===== config.mk =====
export PLATFORM = ihp-sg13g2
export DESIGN_NAME = cnt_bits_selector
export DESIGN_NICKNAME = d
export VERILOG_FILES = /design/src/rtl/cnt_bits_selector_pkg.sv /design/src/rtl/cnt_bits_selector_cnt_bits.sv /design/src/rtl/cnt_bits_selector_selector.sv /design/src/rtl/cnt_bits_selector.sv
export SDC_FILE = /design/constraint.sdc
export NUM_CORES = 1
export LEC_CHECK = 0
export BUFFER_PORTS_ARGS = -buffer_cell sg13g2_buf_2
export CAP_MARGIN = 25
export CORE_AREA = 20 20 131 134
export CTS_CLUSTER_DIAMETER = 80
export DETAILED_ROUTE_END_ITERATION = 12
export DIE_AREA = 0 0 151 154
export GPL_TIMING_DRIVEN = 0
export PLACE_DENSITY_LB_ADDON = 0.15
export SYNTH_ARGS = -nofsm -noshare
export SYNTH_HDL_FRONTEND = slang
export SYNTH_SLANG_ARGS = --single-unit

===== constraint.sdc =====
create_clock -name clk -period 3.2 [get_ports clk]
set_input_delay 0.48 -clock clk [delete_from_list [all_inputs] [get_ports clk]]
set_output_delay 0.48 -clock clk [all_outputs]
set_load 0.01 [all_outputs]

===== src/rtl/cnt_bits_selector_pkg.sv =====
// Shared enable and active-level constants for the bit-count-and-select stage.
package cnt_bits_selector_pkg;

  localparam int ENABLE  = 1;
  localparam int DISABLE = 0;
  localparam int HIGH    = 1;
  localparam int LOW     = 0;

endpackage


===== src/rtl/cnt_bits_selector_cnt_bits.sv =====
// Combinational population count of bits equal to ACT, built as a recursive
// halving adder tree. The output is wide enough to hold IN itself.
module cnt_bits #(
  parameter int IN  = 8,
  parameter int ACT = 1
) (
  input  logic [IN-1:0]       in,
  output logic [$clog2(IN):0] cnt
);

  localparam int  W     = $clog2(IN) + 1;
  localparam logic ACT_B = 1'(ACT);

  if (IN == 1) begin : g_leaf
    assign cnt = (in[0] == ACT_B);
  end else begin : g_split
    localparam int LO = IN / 2;
    localparam int HI = IN - LO;

    logic [$clog2(LO):0] w_lo;
    logic [$clog2(HI):0] w_hi;

    cnt_bits #(.IN(LO), .ACT(ACT)) u_lo (.in(in[LO-1:0]),  .cnt(w_lo));
    cnt_bits #(.IN(HI), .ACT(ACT)) u_hi (.in(in[IN-1:LO]), .cnt(w_hi));

    assign cnt = W'(w_lo) + W'(w_hi);
  end

endmodule


===== src/rtl/cnt_bits_selector_selector.sv =====
// Combinational winner selection: lowest-index priority over a bitmap, or a
// decoded binary index, followed by a one-hot AND-OR data mux.
module selector
  import cnt_bits_selector_pkg::*;
#(
  parameter int BIT_MAP = ENABLE,
  parameter int DATA    = 32,
  parameter int IN      = 8,
  parameter int ACT     = HIGH,
  parameter int NUM     = $clog2(IN),
  parameter int SW      = (BIT_MAP == ENABLE) ? IN : NUM
) (
  input  logic [IN-1:0][DATA-1:0] in,
  input  logic [SW-1:0]           sel,
  output logic                    valid,
  output logic [NUM-1:0]          pos,
  output logic [DATA-1:0]         out
);

  localparam logic ACT_B = 1'(ACT);

  logic [IN-1:0] w_grant;

  if (BIT_MAP == ENABLE) begin : g_bitmap
    logic [IN-1:0] w_act;
    // Two's-complement trick isolates the lowest set bit as a one-hot grant.
    assign w_act   = ACT_B ? sel : ~sel;
    assign w_grant = w_act & (~w_act + IN'(1));
  end else begin : g_index
    // Codes at or above IN match no entry, leaving the grant empty.
    always_comb begin
      // NOTE: every combinational output gets a default first so no latch is inferred.
      w_grant = '0;
      for (int i = 0; i < IN; i++) w_grant[i] = (sel == NUM'(i));
    end
  end

  always_comb begin
    pos = '0;
    out = '0;
    for (int i = 0; i < IN; i++) begin
      if (w_grant[i]) pos = pos | NUM'(i);
      out = out | (in[i] & {DATA{w_grant[i]}});
    end
    valid = (|w_grant) ? ACT_B : ~ACT_B;
  end

endmodule


===== src/rtl/cnt_bits_selector.sv =====
// Registered bit-count-and-select stage: popcount plus winner selection,
// all four results captured together for one-cycle latency.
module cnt_bits_selector
  import cnt_bits_selector_pkg::*;
#(
  parameter int DATA    = 32,
  parameter int IN      = 8,
  parameter int ACT     = HIGH,
  parameter int BIT_MAP = ENABLE,
  parameter int NUM     = $clog2(IN),
  parameter int SW      = (BIT_MAP == ENABLE) ? IN : NUM
) (
  input  logic                    clk,
  input  logic                    reset_,
  input  logic [IN-1:0][DATA-1:0] in,
  input  logic [SW-1:0]           sel,
  output logic [NUM:0]            cnt,
  output logic                    valid,
  output logic [NUM-1:0]          pos,
  output logic [DATA-1:0]         out
);

  localparam logic ACT_B = 1'(ACT);

  logic [NUM:0]     w_cnt;
  logic             w_valid;
  logic [NUM-1:0]   w_pos;
  logic [DATA-1:0]  w_out;

  if (BIT_MAP == ENABLE) begin : g_count
    cnt_bits #(.IN(IN), .ACT(ACT)) u_cnt_bits (.in(sel), .cnt(w_cnt));
  end else begin : g_no_count
    assign w_cnt = '0;
  end

  selector #(
    .BIT_MAP (BIT_MAP),
    .DATA    (DATA),
    .IN      (IN),
    .ACT     (ACT)
  ) u_selector (
    .in    (in),
    .sel   (sel),
    .valid (w_valid),
    .pos   (w_pos),
    .out   (w_out)
  );

  always_ff @(posedge clk or negedge reset_) begin
    if (!reset_) begin
      cnt   <= '0;
      valid <= ~ACT_B;
      pos   <= '0;
      out   <= '0;
    end else begin
      // NOTE: non-blocking assignments keep all four outputs sampled from the same edge.
      cnt   <= w_cnt;
      valid <= w_valid;
      pos   <= w_pos;
      out   <= w_out;
    end
  end

endmodule


### Yosys cells after proc, flatten, opt, wreduce, memory -nomap -nowiden

Index checks and enable logic that the tools add are counted.

* register bits after elaboration: 40
* input bits: 266
* output and inout bits: 40
* logic and storage cells: 38

* $add $sub $neg: 8
* muxes and demuxes: 8
* bitwise gates (word level): 17
* reduce and logical (&&, ||, !) cells: 1

Operators with widths (count)
* 32-bit AND: 8
* 32-bit OR: 7
* 3-bit 2-to-1 mux: 4
* 1-bit by 1-bit adder with 2-bit output: 4
* 8-bit by 1-bit adder with 8-bit output (second input constant): 1
* 8-bit AND: 1
* 8-bit NOT: 1
* 8-bit OR reduction: 1
* 2-bit by 2-bit adder with 3-bit output: 2
* 3-bit by 3-bit adder with 4-bit output: 1
* 2-bit 2-to-1 mux: 2
* 1-bit 2-to-1 mux: 2

### Depth between registers and ports, before layout

Gate-level depths: netlist (run 1).

* depth after elaboration: 11
* gate-level depth with buffers: 9

### Hierarchy

From an unflattened synthesis (run 1), not the netlist that was laid out.

* cell total of the unflattened synthesis: 398
* area, all modules: 5673.4 sq um

Modules (own cells, without submodules)
* selector: times used 1, cells each 316, area an instance 3280.2 sq um
* cnt_bits_selector: times used 1, cells each 40, area an instance 1959.6 sq um
* cnt_bits at g_count.u_cnt_bits.g_split.u_hi ...: times used 2, cells each 7, area an instance 74.4 sq um
* cnt_bits at g_count.u_cnt_bits: times used 1, cells each 12, area an instance 132.5 sq um
* cnt_bits at g_count.u_cnt_bits.g_split.u_hi.g_split.u_hi ...: times used 4, cells each 2, area an instance 23.6 sq um
* cnt_bits at g_count.u_cnt_bits.g_split.u_hi.g_split.u_hi.g_split.u_hi ...: times used 8, cells each 1, area an instance 7.3 sq um

### Worst setup path before layout (run 1)

Ideal clock, no wire load.

* kind: input to register
* start: in sel[0]
* end: reg out[10]
* setup time: 121 ps
* data arrival time: 1313 ps
* data required time: 3079 ps
* setup slack: 1766 ps
* stages on the path: 9
* buffers on the path: 3
* cell sequence: buf_8 > nor4_2 > nor2b_2 > nor2b_2 > and2_1 > buf_8 > buf_16 > a22oi_1 > nand4_1

* cells in the longest elaborated chain, start to end: 11

RTL lines
* from (decl): line cnt_bits_selector.sv:16 `input logic [SW-1:0] sel,`
* 8-bit NOT: line cnt_bits_selector_selector.sv:28 `assign w_grant = w_act & (~w_act + IN'(1));`
* 8-bit by 1-bit adder with 8-bit output: line cnt_bits_selector_selector.sv:28
* 8-bit AND *: line cnt_bits_selector_selector.sv:28
* 32-bit AND: line cnt_bits_selector_selector.sv:43 `out = out | (in[i] & {DATA{w_grant[i]}});`
* 32-bit OR (6 in a row): line cnt_bits_selector_selector.sv:43
* 32-bit OR *: line cnt_bits_selector_selector.sv:43
* via u_selector.out[10]: line cnt_bits_selector_selector.sv:17 `output logic [DATA-1:0] out`
* to (signal assigned): line cnt_bits_selector.sv:60 `out <= w_out;`
* to (decl): line cnt_bits_selector.sv:20 `output logic [DATA-1:0] out`

The timed path passes the listed nets; every way through them passes the cells marked *.

### Final worst setup path (run 1)

* start: in sel[2]
* end: reg out[13]

* cells in the longest elaborated chain, start to end: 10

RTL lines (line)
* 8-bit NOT: cnt_bits_selector_selector.sv:28
* 8-bit by 1-bit adder with 8-bit output: cnt_bits_selector_selector.sv:28
* 8-bit AND *: cnt_bits_selector_selector.sv:28
* 32-bit AND: cnt_bits_selector_selector.sv:43
* 32-bit OR (5 in a row): cnt_bits_selector_selector.sv:43
* 32-bit OR *: cnt_bits_selector_selector.sv:43
* via u_selector.out[13]: cnt_bits_selector_selector.sv:17

Marks and branches as above.

==> summary.txt, run 1 <==
Outcome = finished, final reports clean
Max_cap viols = 0
Yosys cell types = 27
Die area = 23300 um2
WP data arrival = 1.83 ns
Peak VDD IR = 2.27 mV
Sequential share of the synthesized area = 37.7%
Cell area after layout = 8350 um2
PostCTS Resize Cnt = 0
I/O Pins = 306
Crit path from = sel[2]
IO buf count = 302
CP endpoint kind = flip-flop
Metal3 WL post-DR = 10.6 mm
Largest net degree at the start of global routing = 9
Total Power = 0.00124 W
Sequential cell area = 1960 um2
Post-DR vias/cell = 6.01
Period utilization = 53.8%
Post-DP HPWL = 20.4 mm
Finish-stage setup viols = 0
Max Buffers Root-to-Sink = 2
DR WL/cell = 33.2 um
Synthesis-to-finish area growth = 60.4%
Rows = 29
Pwr Density = 149 nW/um2
Share of cells above drive strength 1 = 46.7%
Required arrival time at the worst endpoint = 3.30 ns
Fin crit period = 1.72 ns
Starting Density = 43.0%
Nets = 970
Clk root buf = buf_4
Slew @ Worst Pin = 0.373 ns
Instance count of the mapped netlist = 353
Critical path launch point type = primary input
Via count = 4221
Vias in the first global route = 4325
# Post-CTS Setup Buffers = 0
Multi-input gate area = 2720 um2
Hold Violations, Final = 0
Die width = 151 um
CP Class = in -> reg
Post-Syn Nets = 619
Max-slew violations = 0
Synthesis Warnings = 1
Post-Route WL = 23.3 mm
Leakage Power = 289 nW
Number of synthesized register bits = 40
Slew headroom = 85.1%
CTS Buf Count = 9
Clk sinks = 40
Fill count = 652
Mapped Area = 5210 um2
Avg Synthesized Cell Area = 14.7 um2
Antenna Cells = 0
RSZ-0062 raised after global routing = false
Initial drt markers = 299
Tap Count = 0
Core area = 12100 um2
Residual DRC count = 0
CTS H-tree depth = 3
Fmax = 0.581 GHz
Worst-path clk slew = 0.05 ns
Hold bufs inserted after CTS = 0
GRT Util Overall = 13.2%
Metal4 WL = 1.36 mm
Die height = 154 um
Final setup TNS = 0 ns
Hold Path Origin = in[170]
RePlAce Congestion = 0.639
Placed Area = 8220 um2
Worst Hold Class = in -> reg
Total grt overflow = 0
Metal2 Routed Length = 11.3 mm
Drt pass-1 iters = 4
CTS tree = done
Routed Antenna Nets = 0
Max-fanout violation count = 0
First-pass GRT wire length = 33.1 mm
Worst Path Max Fanout = 8
Initial antenna violation count = 0
path summary, 6_finish.rpt:
check | endpoint | slack [ns] | depth (start not counted)
worst max-delay path | out[13] | 1.48 | 11
worst min-delay path | out[10] | 0.44 | 3
max in group asynchronous | out[6] | 2.24 | 3
min in group asynchronous | out[30] | 0.63 | 2
cell usage in the layout (no fill, tap or decap), types with 3 or more instances in the layout:
| master | netlist | routed |
|---|---|---|
| buf_1 | 24 | 62 |
| nand4_1 | 32 | 32 |
| o21ai_1 | 5 | 5 |
| nor2_1 | 35 | 35 |
| a21oi_1 | 35 | 35 |
| nor2b_1 | 4 | 4 |
| nor4_2 | 3 | 3 |
| and2_1 | 4 | 4 |
| buf_16 | 4 | 4 |
| buf_8 | 6 | 6 |
| dfrbpq_1 | 40 | 40 |
| xnor2_1 | 7 | 7 |
| buf_4 | 0 | 9 |
| buf_2 | 2 | 304 |
| a22oi_1 | 97 | 97 |
| nand2_1 | 38 | 38 |
cells by family (layout without fill, tap and decap cells):
family / after synthesis / after routing / synth area share [%]
flops: 40 / 40 / 37.7
mux: 1 / 1 / 0.349
simple gates: 128 / 128 / 22.2
compound gates: 138 / 138 / 27.4
xor+xnor: 8 / 8 / 2.23
buf+inv: 38 / 387 / 10.1
state kept, by name, indices dropped and copies added (netlist names):
register  count
valid         1
pos           3
cnt           4
out          32
cell type report:
class                   count  share of cell area [%]
repair buffers            340                    36.1
flip-flops and latches     40                    23.5
inverters                   2                   0.130
clock buffers               9                    1.56
plain buffers              36                    6.17
multi-input cells         275                    32.6
cell usage after synthesis:
master	instances	share of area, %
a21o_1	1	0.24
and4_1	1	0.28
buf_2	2	0.35
o21ai_1	5	0.87
xor2_1	1	0.28
a22oi_1	97	20
nor2_1	35	4.9
nor2b_1	4	0.70
or3_1	2	0.49
inv_1	2	0.21
a21oi_1	35	6.1
nand4_1	32	6.7
and2_1	4	0.70
buf_1	24	3.3
xnor2_1	7	2.0
mux2_1	1	0.35
nand2b_1	1	0.17
dfrbpq_1	40	38
or4_1	1	0.28
buf_16	4	3.5
nand2_1	38	5.3
and3_1	1	0.24
nor3_1	2	0.35
nor2b_2	2	0.49
nor4_2	3	1.3
or2_1	2	0.35
buf_8	6	2.7
stage by stage:
step	instances	setup slack (ns)	hold slack, ns	util, %
6_report	702	1.48	0.439	69.0
3_5_place_dp	693	1.25	0.669	67.9
3_3_place_gp	655	1.62	0.665	65.7
5_1_grt	702	1.38	0.419	69.0
4_1_cts	702	1.48	0.431	69.0
2_1_floorplan	353	1.77	0.577	-
metal layers:
| layer | global-route usage, % | share of wire (%) | vias to the layer above |
|---|---|---|---|
| Metal5 | 0 | 0 | - |
| Metal4 | 0.467 | 5.8 | 0 |
| Metal3 | 20.9 | 46 | 183 |
| Metal2 | 32.5 | 49 | 1952 |
| Metal1 | - | - | 2086 |
critical path: stages:
cell,delay [ns]
buf_16,0.06
buf_1,0.15
nor4_2,0.18
nor2b_2,0.14
nor2b_2,0.13
and2_1,0.12
buf_8,0.10
buf_16,0.08
buf_1,0.17
a22oi_1,0.13
nand4_1,0.07
power by group:
group	internal, W	switching [W]
clock	0.000103	0.000114
sequential	0.000728	0.00000820
combinational	0.000158	0.000132
Power figures use the tool's default switching activity.
==> inputs of run 2 (changes only) <==
Settings changed: ABC_AREA set to 1, CORE_AREA 20 20 131 134 to 20 20 141 144, DIE_AREA 0 0 151 154 to 0 0 161 164.
Clock period 3.2 ns to 1.45 ns, I/O delays scaled along.
==> run 2 against run 1 <==
Clock power increased by 120%. Sequential cell count unchanged. Global-route usage decreased by 1.2 points. Highest routed layer is now Metal5. Largest power group unchanged.
==> summary.txt, run 2 <==
Antenna Cells = 0 (unchanged)
Peak VDD IR = 6.23 mV (was 2.27 mV)
IO buf count = 304 (was 302)
Largest delay share family, worst path = buffers and inverters (was simple AND/OR/NAND/NOR gates)
Crit-path slowest cell = buf_2 (was nor4_2)
Yosys cell types = 20 (was 27)
Largest registers = out (32), cnt (4), pos (3) (unchanged)
Outcome = finished, final reports clean (unchanged)
Top Layer Used = Metal5 (was Metal4)
Residual DRC count = 0 (unchanged)
Post-DP HPWL = 21.2 mm (was 20.4 mm)
Sequential share of the synthesized area = 38.0% (was 37.7%)
I/O Pins = 306 (unchanged)
Clk root buf = buf_4 (unchanged)
Setup slack after layout = 0.0994 ns (was 1.48 ns)
Period utilization = 93.1%
RePlAce Congestion = 0.659 (was 0.639)
DR WL/cell = 32.3 um (was 33.2 um)
Routed Antenna Nets = 0 (unchanged)
Synth top area share = 38.0% (was 37.7%)
Nets = 1016 (was 970)
Yosys top cell by area = dfrbpq_1 (unchanged)
Fill count = 868 (was 652)
Vias in the first global route = 4266 (was 4325)
Required arrival time at the worst endpoint = 1.56 ns (was 3.30 ns)
Placement Setup Slack = -0.448 ns (was 1.25 ns)
Final setup TNS = 0 ns (unchanged)
Crit path buf inv count = 6 (was 5)
CTS tree = done (unchanged)
GRT Util Overall = 12.0% (was 13.2%)
CTS H-tree depth = 3 (unchanged)
CP endpoint kind = flip-flop (unchanged)
WP data arrival = 1.46 ns (was 1.83 ns)
Starting Density = 35.4% (was 43.0%)
Max-fanout violation count = 0 (unchanged)
Die area = 26400 um2 (was 23300 um2)
Share of cells above drive strength 1 = 45.5% (was 46.7%)
Largest net degree at the start of global routing = 9 (unchanged)
Post-Route WL = 24.2 mm (was 23.3 mm)
Worst-path clk slew = 0.04 ns (was 0.05 ns)
Finish-stage setup viols = 0 (unchanged)
Rows = 32 (was 29)
Most frequent cells in the layout = buf_2, nand2_1, buf_1, dfrbpq_1, nand3_1 (was buf_2, a22oi_1, buf_1, dfrbpq_1, nand2_1)
First-pass GRT wire length = 33.9 mm (was 33.1 mm)
Metal2 Routed Length = 12.0 mm (was 11.3 mm)
Synthesis-to-finish area growth = 61.8% (was 60.4%)
Post-DR vias/cell = 5.74 (was 6.01)
Worst Hold Class = in -> reg (unchanged)
Total grt overflow = 0 (unchanged)
Hold Violations, Final = 0 (unchanged)
Via count = 4291 (was 4221)
Pwr Density = 330 nW/um2 (was 149 nW/um2)
Dpl cells = 736 (was 693)
Core area = 14600 um2 (was 12100 um2)
Reg with most FFs = out (unchanged)
Fin cells = 748 (was 702)
Die height = 164 um (was 154 um)
Max_cap viols = 0 (unchanged)
Commonest non-fill, non-tap cell in the layout = buf_2 (unchanged)
Final Core Density = 57.3% (was 69.0%)
Max reg flops = 32 (unchanged)
Mapped Area = 5160 um2 (was 5210 um2)
Number of synthesized register bits = 40 (unchanged)
Leakage Power = 437 nW (was 289 nW)
Tap Count = 0 (unchanged)
Worst-path cell chain = buf_16 > buf_2 > nor2_2 > nand3_1 > nor2_1 > inv_1 > nor2_2 > nand2_1 > inv_1 > buf_1 > buf_2 > nand2_1 > nand4_1 (was buf_16 > buf_1 > nor4_2 > nor2b_2 > nor2b_2 > and2_1 > buf_8 > buf_16 > buf_1 > a22oi_1 > nand4_1)
Metal3 WL post-DR = 11.1 mm (was 10.6 mm)
Clk sinks = 40 (unchanged)
Synthesis Warnings = 1 (unchanged)
Drt pass-1 iters = 5 (was 4)
Synth top cells by count = nand2_1, dfrbpq_1, nand3_1 (was a22oi_1, dfrbpq_1, nand2_1)
Critical path launch point type = primary input (unchanged)
Initial antenna violation count = 0 (unchanged)
Worst Path Max Fanout = 8 (unchanged)
Initial drt markers = 237 (was 299)
Slew @ Worst Pin = 0.333 ns (was 0.373 ns)
Post-Syn Nets = 665 (was 619)
Synth area leaders = dfrbpq_1, nand2_1, a221oi_1 (was dfrbpq_1, a22oi_1, nand4_1)
Slew headroom = 86.7% (was 85.1%)
Metal4 WL = 1.13 mm (was 1.36 mm)
CTS Buf Count = 9 (unchanged)
Hold bufs inserted after CTS = 0 (unchanged)
Max Buffers Root-to-Sink = 2 (unchanged)
Total Power = 0.00276 W (was 0.00124 W)
Die width = 161 um (was 151 um)
Avg Synthesized Cell Area = 12.9 um2 (was 14.7 um2)
CP Class = in -> reg (unchanged)
CP peak stage delay = 0.16 ns (was 0.18 ns)
Fin crit period = 1.35 ns
Fmax = 0.740 GHz
Max-slew violations = 0 (unchanged)
Predominant post-synthesis flop cell = dfrbpq_1 (unchanged)
Most common cell in the netlist = nand2_1 (was a22oi_1)
Instance count of the mapped netlist = 399 (was 353)
[run 2: cell types whose count changed after synthesis, moves of 6 or more]
cell	previous run	this run
buf_8	6	0
nand3_1	0	36
a221oi_1	0	32
inv_1	2	31
nor2_1	35	5
a22oi_1	97	19
nand2_1	38	138
o21ai_1	5	21
a21oi_1	35	0
[run 2: logic make-up after synthesis]
kind of cell	share of synthesized area [%]
xor+xnor	1.69
simple gates	35.6
compound gates	17.0
flops	38.0
buf+inv	7.77
[run 2: repair_timing]
action | CTS | global route
setup endpoints to repair | 30 | 31
pin swaps | 1 | 2
setup buffers | 1 | 2
gates resized for setup | 5 | 12
[run 2: final timing paths]
kind	to	start	cells after the start	slack, ns
worst max-delay path	out[11]	sel[0]	13	0.1
worst min-delay path	out[5]	in[229]	3	0.18
max in group asynchronous	out[20]	reset_	5	0.40
min in group asynchronous	pos[0]	reset_	2	0.38
[run 2: where the power goes]
group | total (W) | internal, W | switching [W]
combinational | 0.000647 | 0.000345 | 0.000302
sequential | 0.00163 | 0.00161 | 0.0000175
clock | 0.000483 | 0.000228 | 0.000255
total | 0.00276 | 0.00218 | 0.000574
[run 2: through the flow]
stage	hold WS [ns]	area, um2
floorplan	0.315	5160
global placement	0.410	7920
detailed placement	0.413	8160
CTS	0.166	8300
global route	0.168	8350
finish	0.181	8350
[run 2: final cells by class]
class / count / area, um2 / share of cell area [%]
multi-input combinational: 302 / 2800 / 33.6
sequential: 40 / 1960 / 23.5
timing repair buffer: 340 / 3050 / 36.5
buffer: 26 / 234 / 2.80
clock buffer: 9 / 131 / 1.56
inverter: 31 / 172 / 2.06
[run 2: routing by layer]
metal / vias to the layer above / global-route usage [%]
Metal3: 167 / 19.4
Metal2: 1978 / 29.7
Metal1: 2143 / -
Metal5: - / 0
Metal4: 3 / 0.423
==> inputs of run 3 (changes only) <==
Settings changed: ABC_AREA 1 to 0, CORE_AREA 20 20 141 144 to 20 20 142 145, DIE_AREA 0 0 161 164 to 0 0 162 165.
==> run 3 against run 2 <==
Utilization is 0.34 points lower. Clock power down 1%. Cell area increased by 0.20%. Sequential share of layout area about the same. Power decreased by 0.48%. Final cell count is 6.1% lower. Combinational power barely moved. Global-route usage is 0.50 points lower. Largest cell class unchanged. Largest power group unchanged.
==> summary.txt, run 3 (synthesis results as in run 1) <==
Post-DR vias/cell = 5.90 (was 5.74)
Tap Count = 0 (unchanged)
Routed Antenna Nets = 0 (unchanged)
Largest net degree at the start of global routing = 9 (unchanged)
Vias in the first global route = 4260 (was 4266)
Via count = 4145 (was 4291)
Comb pwr share = 23.5% (was 23.4%)
Post-DP HPWL = 20.6 mm (was 21.2 mm)
Hold Path End = out[1] (was out[5])
Critical path launch point type = primary input (unchanged)
Most frequent cells in the layout = buf_2, a22oi_1, buf_1, dfrbpq_1, nand2_1 (was buf_2, nand2_1, buf_1, dfrbpq_1, nand3_1)
IO buf count = 302 (was 304)
Nets = 970 (was 1016)
Required arrival time at the worst endpoint = 1.55 ns (was 1.56 ns)
Initial antenna violation count = 0 (unchanged)
Fill count = 892 (was 868)
Die width = 162 um (was 161 um)
Residual DRC count = 0 (unchanged)
I/O Pins = 306 (unchanged)
Worst Path Max Fanout = 8 (unchanged)
Clk root buf = buf_4 (unchanged)
Slew @ Worst Pin = 0.352 ns (was 0.333 ns)
Post-Route WL = 23.6 mm (was 24.2 mm)
CTS Buf Count = 9 (unchanged)
Max reg flops = 32 (unchanged)
NetSw = 0.000560 W (was 0.000574 W)
Hold depth = 3 (unchanged)
Starting Density = 35.4% (about the same)
Fmax = 0.708 GHz (was 0.740 GHz)
Reg with most FFs = out (unchanged)
Max_cap viols = 0 (unchanged)
Fin crit period = 1.41 ns (was 1.35 ns)
Int Pwr = 0.00218 W (about the same)
Max Buffers Root-to-Sink = 2 (unchanged)
Commonest non-fill, non-tap cell in the layout = buf_2 (unchanged)
Outcome = finished, final reports clean (unchanged)
Peak VDD IR = 7.62 mV (was 6.23 mV)
First-pass GRT wire length = 32.9 mm (was 33.9 mm)
Core area = 14700 um2 (was 14600 um2)
Hold bufs inserted after CTS = 0 (unchanged)
Die area = 26700 um2 (was 26400 um2)
Rows = 32 (unchanged)
Synthesis-to-finish area growth = 60.7% (was 61.8%)
Worst Hold Class = in -> reg (unchanged)
DR WL/cell = 33.7 um (was 32.3 um)
CP endpoint kind = flip-flop (unchanged)
Clock power frac = 17.4% (was 17.5%)
Max-fanout violation count = 0 (unchanged)
Hold Path Origin = in[161] (was in[229])
WP data arrival = 1.51 ns (was 1.46 ns)
CTS tree = done (unchanged)
Pwr Density = 328 nW/um2 (was 330 nW/um2)
CP Class = in -> reg (unchanged)
Drt pass-1 iters = 4 (was 5)
Die height = 165 um (was 164 um)
GRT Util Overall = 11.5% (was 12.0%)
Leakage Power = 444 nW (was 437 nW)
# Post-CTS Setup Buffers = 0 (was 1)
Hold Slack = 0.179 ns (was 0.181 ns)
Sw frac = 20.4% (was 20.8%)
Largest registers = out (32), cnt (4), pos (3) (unchanged)
Share of cells above drive strength 1 = 47.7% (was 45.5%)
RePlAce Congestion = 0.633 (was 0.659)
Crit path from = sel[2] (was sel[0])
Antenna Cells = 0 (unchanged)
Max-slew violations = 0 (unchanged)
Hold Violations, Final = 0 (unchanged)
Finish-stage setup viols = 0 (unchanged)
Worst-path clk slew = 0.05 ns (was 0.04 ns)
Final Core Density = 56.9% (was 57.3%)
Initial drt markers = 234 (was 237)
Total grt overflow = 0 (unchanged)
RSZ-0062 raised after global routing = false
Total Power = 0.00274 W (was 0.00276 W)
Period utilization = 97.4% (was 93.1%)
Slew headroom = 85.9% (was 86.7%)
Flop pwr share = 59.1% (was 59.0%)
Clk sinks = 40 (unchanged)
PostCTS Resize Cnt = 5 (unchanged)
CTS H-tree depth = 3 (unchanged)
-- run 3: changes by cell type in the layout (fill, tap and decap cells not counted), sizes merged, moves of 3 or more --
cell	before	now
a22oi	19	97
nand2	141	38
nor2	9	35
nor4	0	3
xnor2	4	7
and2	1	4
inv	31	2
buf	375	385
a21oi	1	35
nand3	36	0
a221oi	32	0
nor2b	0	6
o21ai	21	5
-- run 3: how the worst max path moves through the flow --
stage	endpoint	slack, ns
after floorplan	out[10]	0.28
after global placement	out[14]	0.12
after detailed placement	out[3]	-0.31
after CTS	out[3]	0.02
after global routing	out[3]	0.003
final	out[3]	0.04
-- run 3: cell type report --
class | instances | area, um2 | area share, %
Sequential cell | 40 | 1960 | 23.4
Buffer | 36 | 515 | 6.16
Multi-Input combinational cell | 275 | 2720 | 32.5
Clock buffer | 9 | 131 | 1.56
Timing Repair Buffer | 340 | 3030 | 36.2
Inverter | 2 | 10.9 | 0.130
-- run 3: layer usage --
layer | track usage, % | share of wire (%) | vias up | routed length [um]
Metal3 | 17.9 | 44 | 156 | 10500
Metal5 | 0 | 0.013 | - | 3
Metal4 | 0.525 | 4.9 | 2 | 1160
Metal1 | - | - | 2079 | -
Metal2 | 29.3 | 51 | 1908 | 12000
-- run 3: worst max-delay path, cell delays in order --
cell and delay (ns):
buf_16 0.06, buf_2 0.12, nor4_2 0.19, nor2b_2 0.15
nor2b_2 0.14, and2_1 0.12, buf_8 0.10, buf_16 0.08
buf_2 0.14, a22oi_1 0.12, nand4_1 0.08
-- run 3: power groups by stage --
stage	clock network (W)	logic, W	registers (W)
final	0.000478	0.000645	0.00162
after global routing	0.000534	0.000701	0.00162
after CTS	0.000491	0.000644	0.00162
after detailed placement	0	0.000642	0.00164
after global placement	0	0.000610	0.00164
after floorplan	0	0.000189	0.00167
-- run 3: metrics by stage --
step / instance area, um2 / cells / worst slack [ns] / TNS [ns]
after floorplan: 5210 / 353 / 0.279 / 0
after global placement: 7950 / 655 / 0.121 / 0
after detailed placement: 8220 / 693 / -0.310 / -7.45
after CTS: 8360 / 702 / 0.0168 / 0
after global routing: 8360 / 702 / 0.00348 / 0
final: 8360 / 702 / 0.0371 / 0
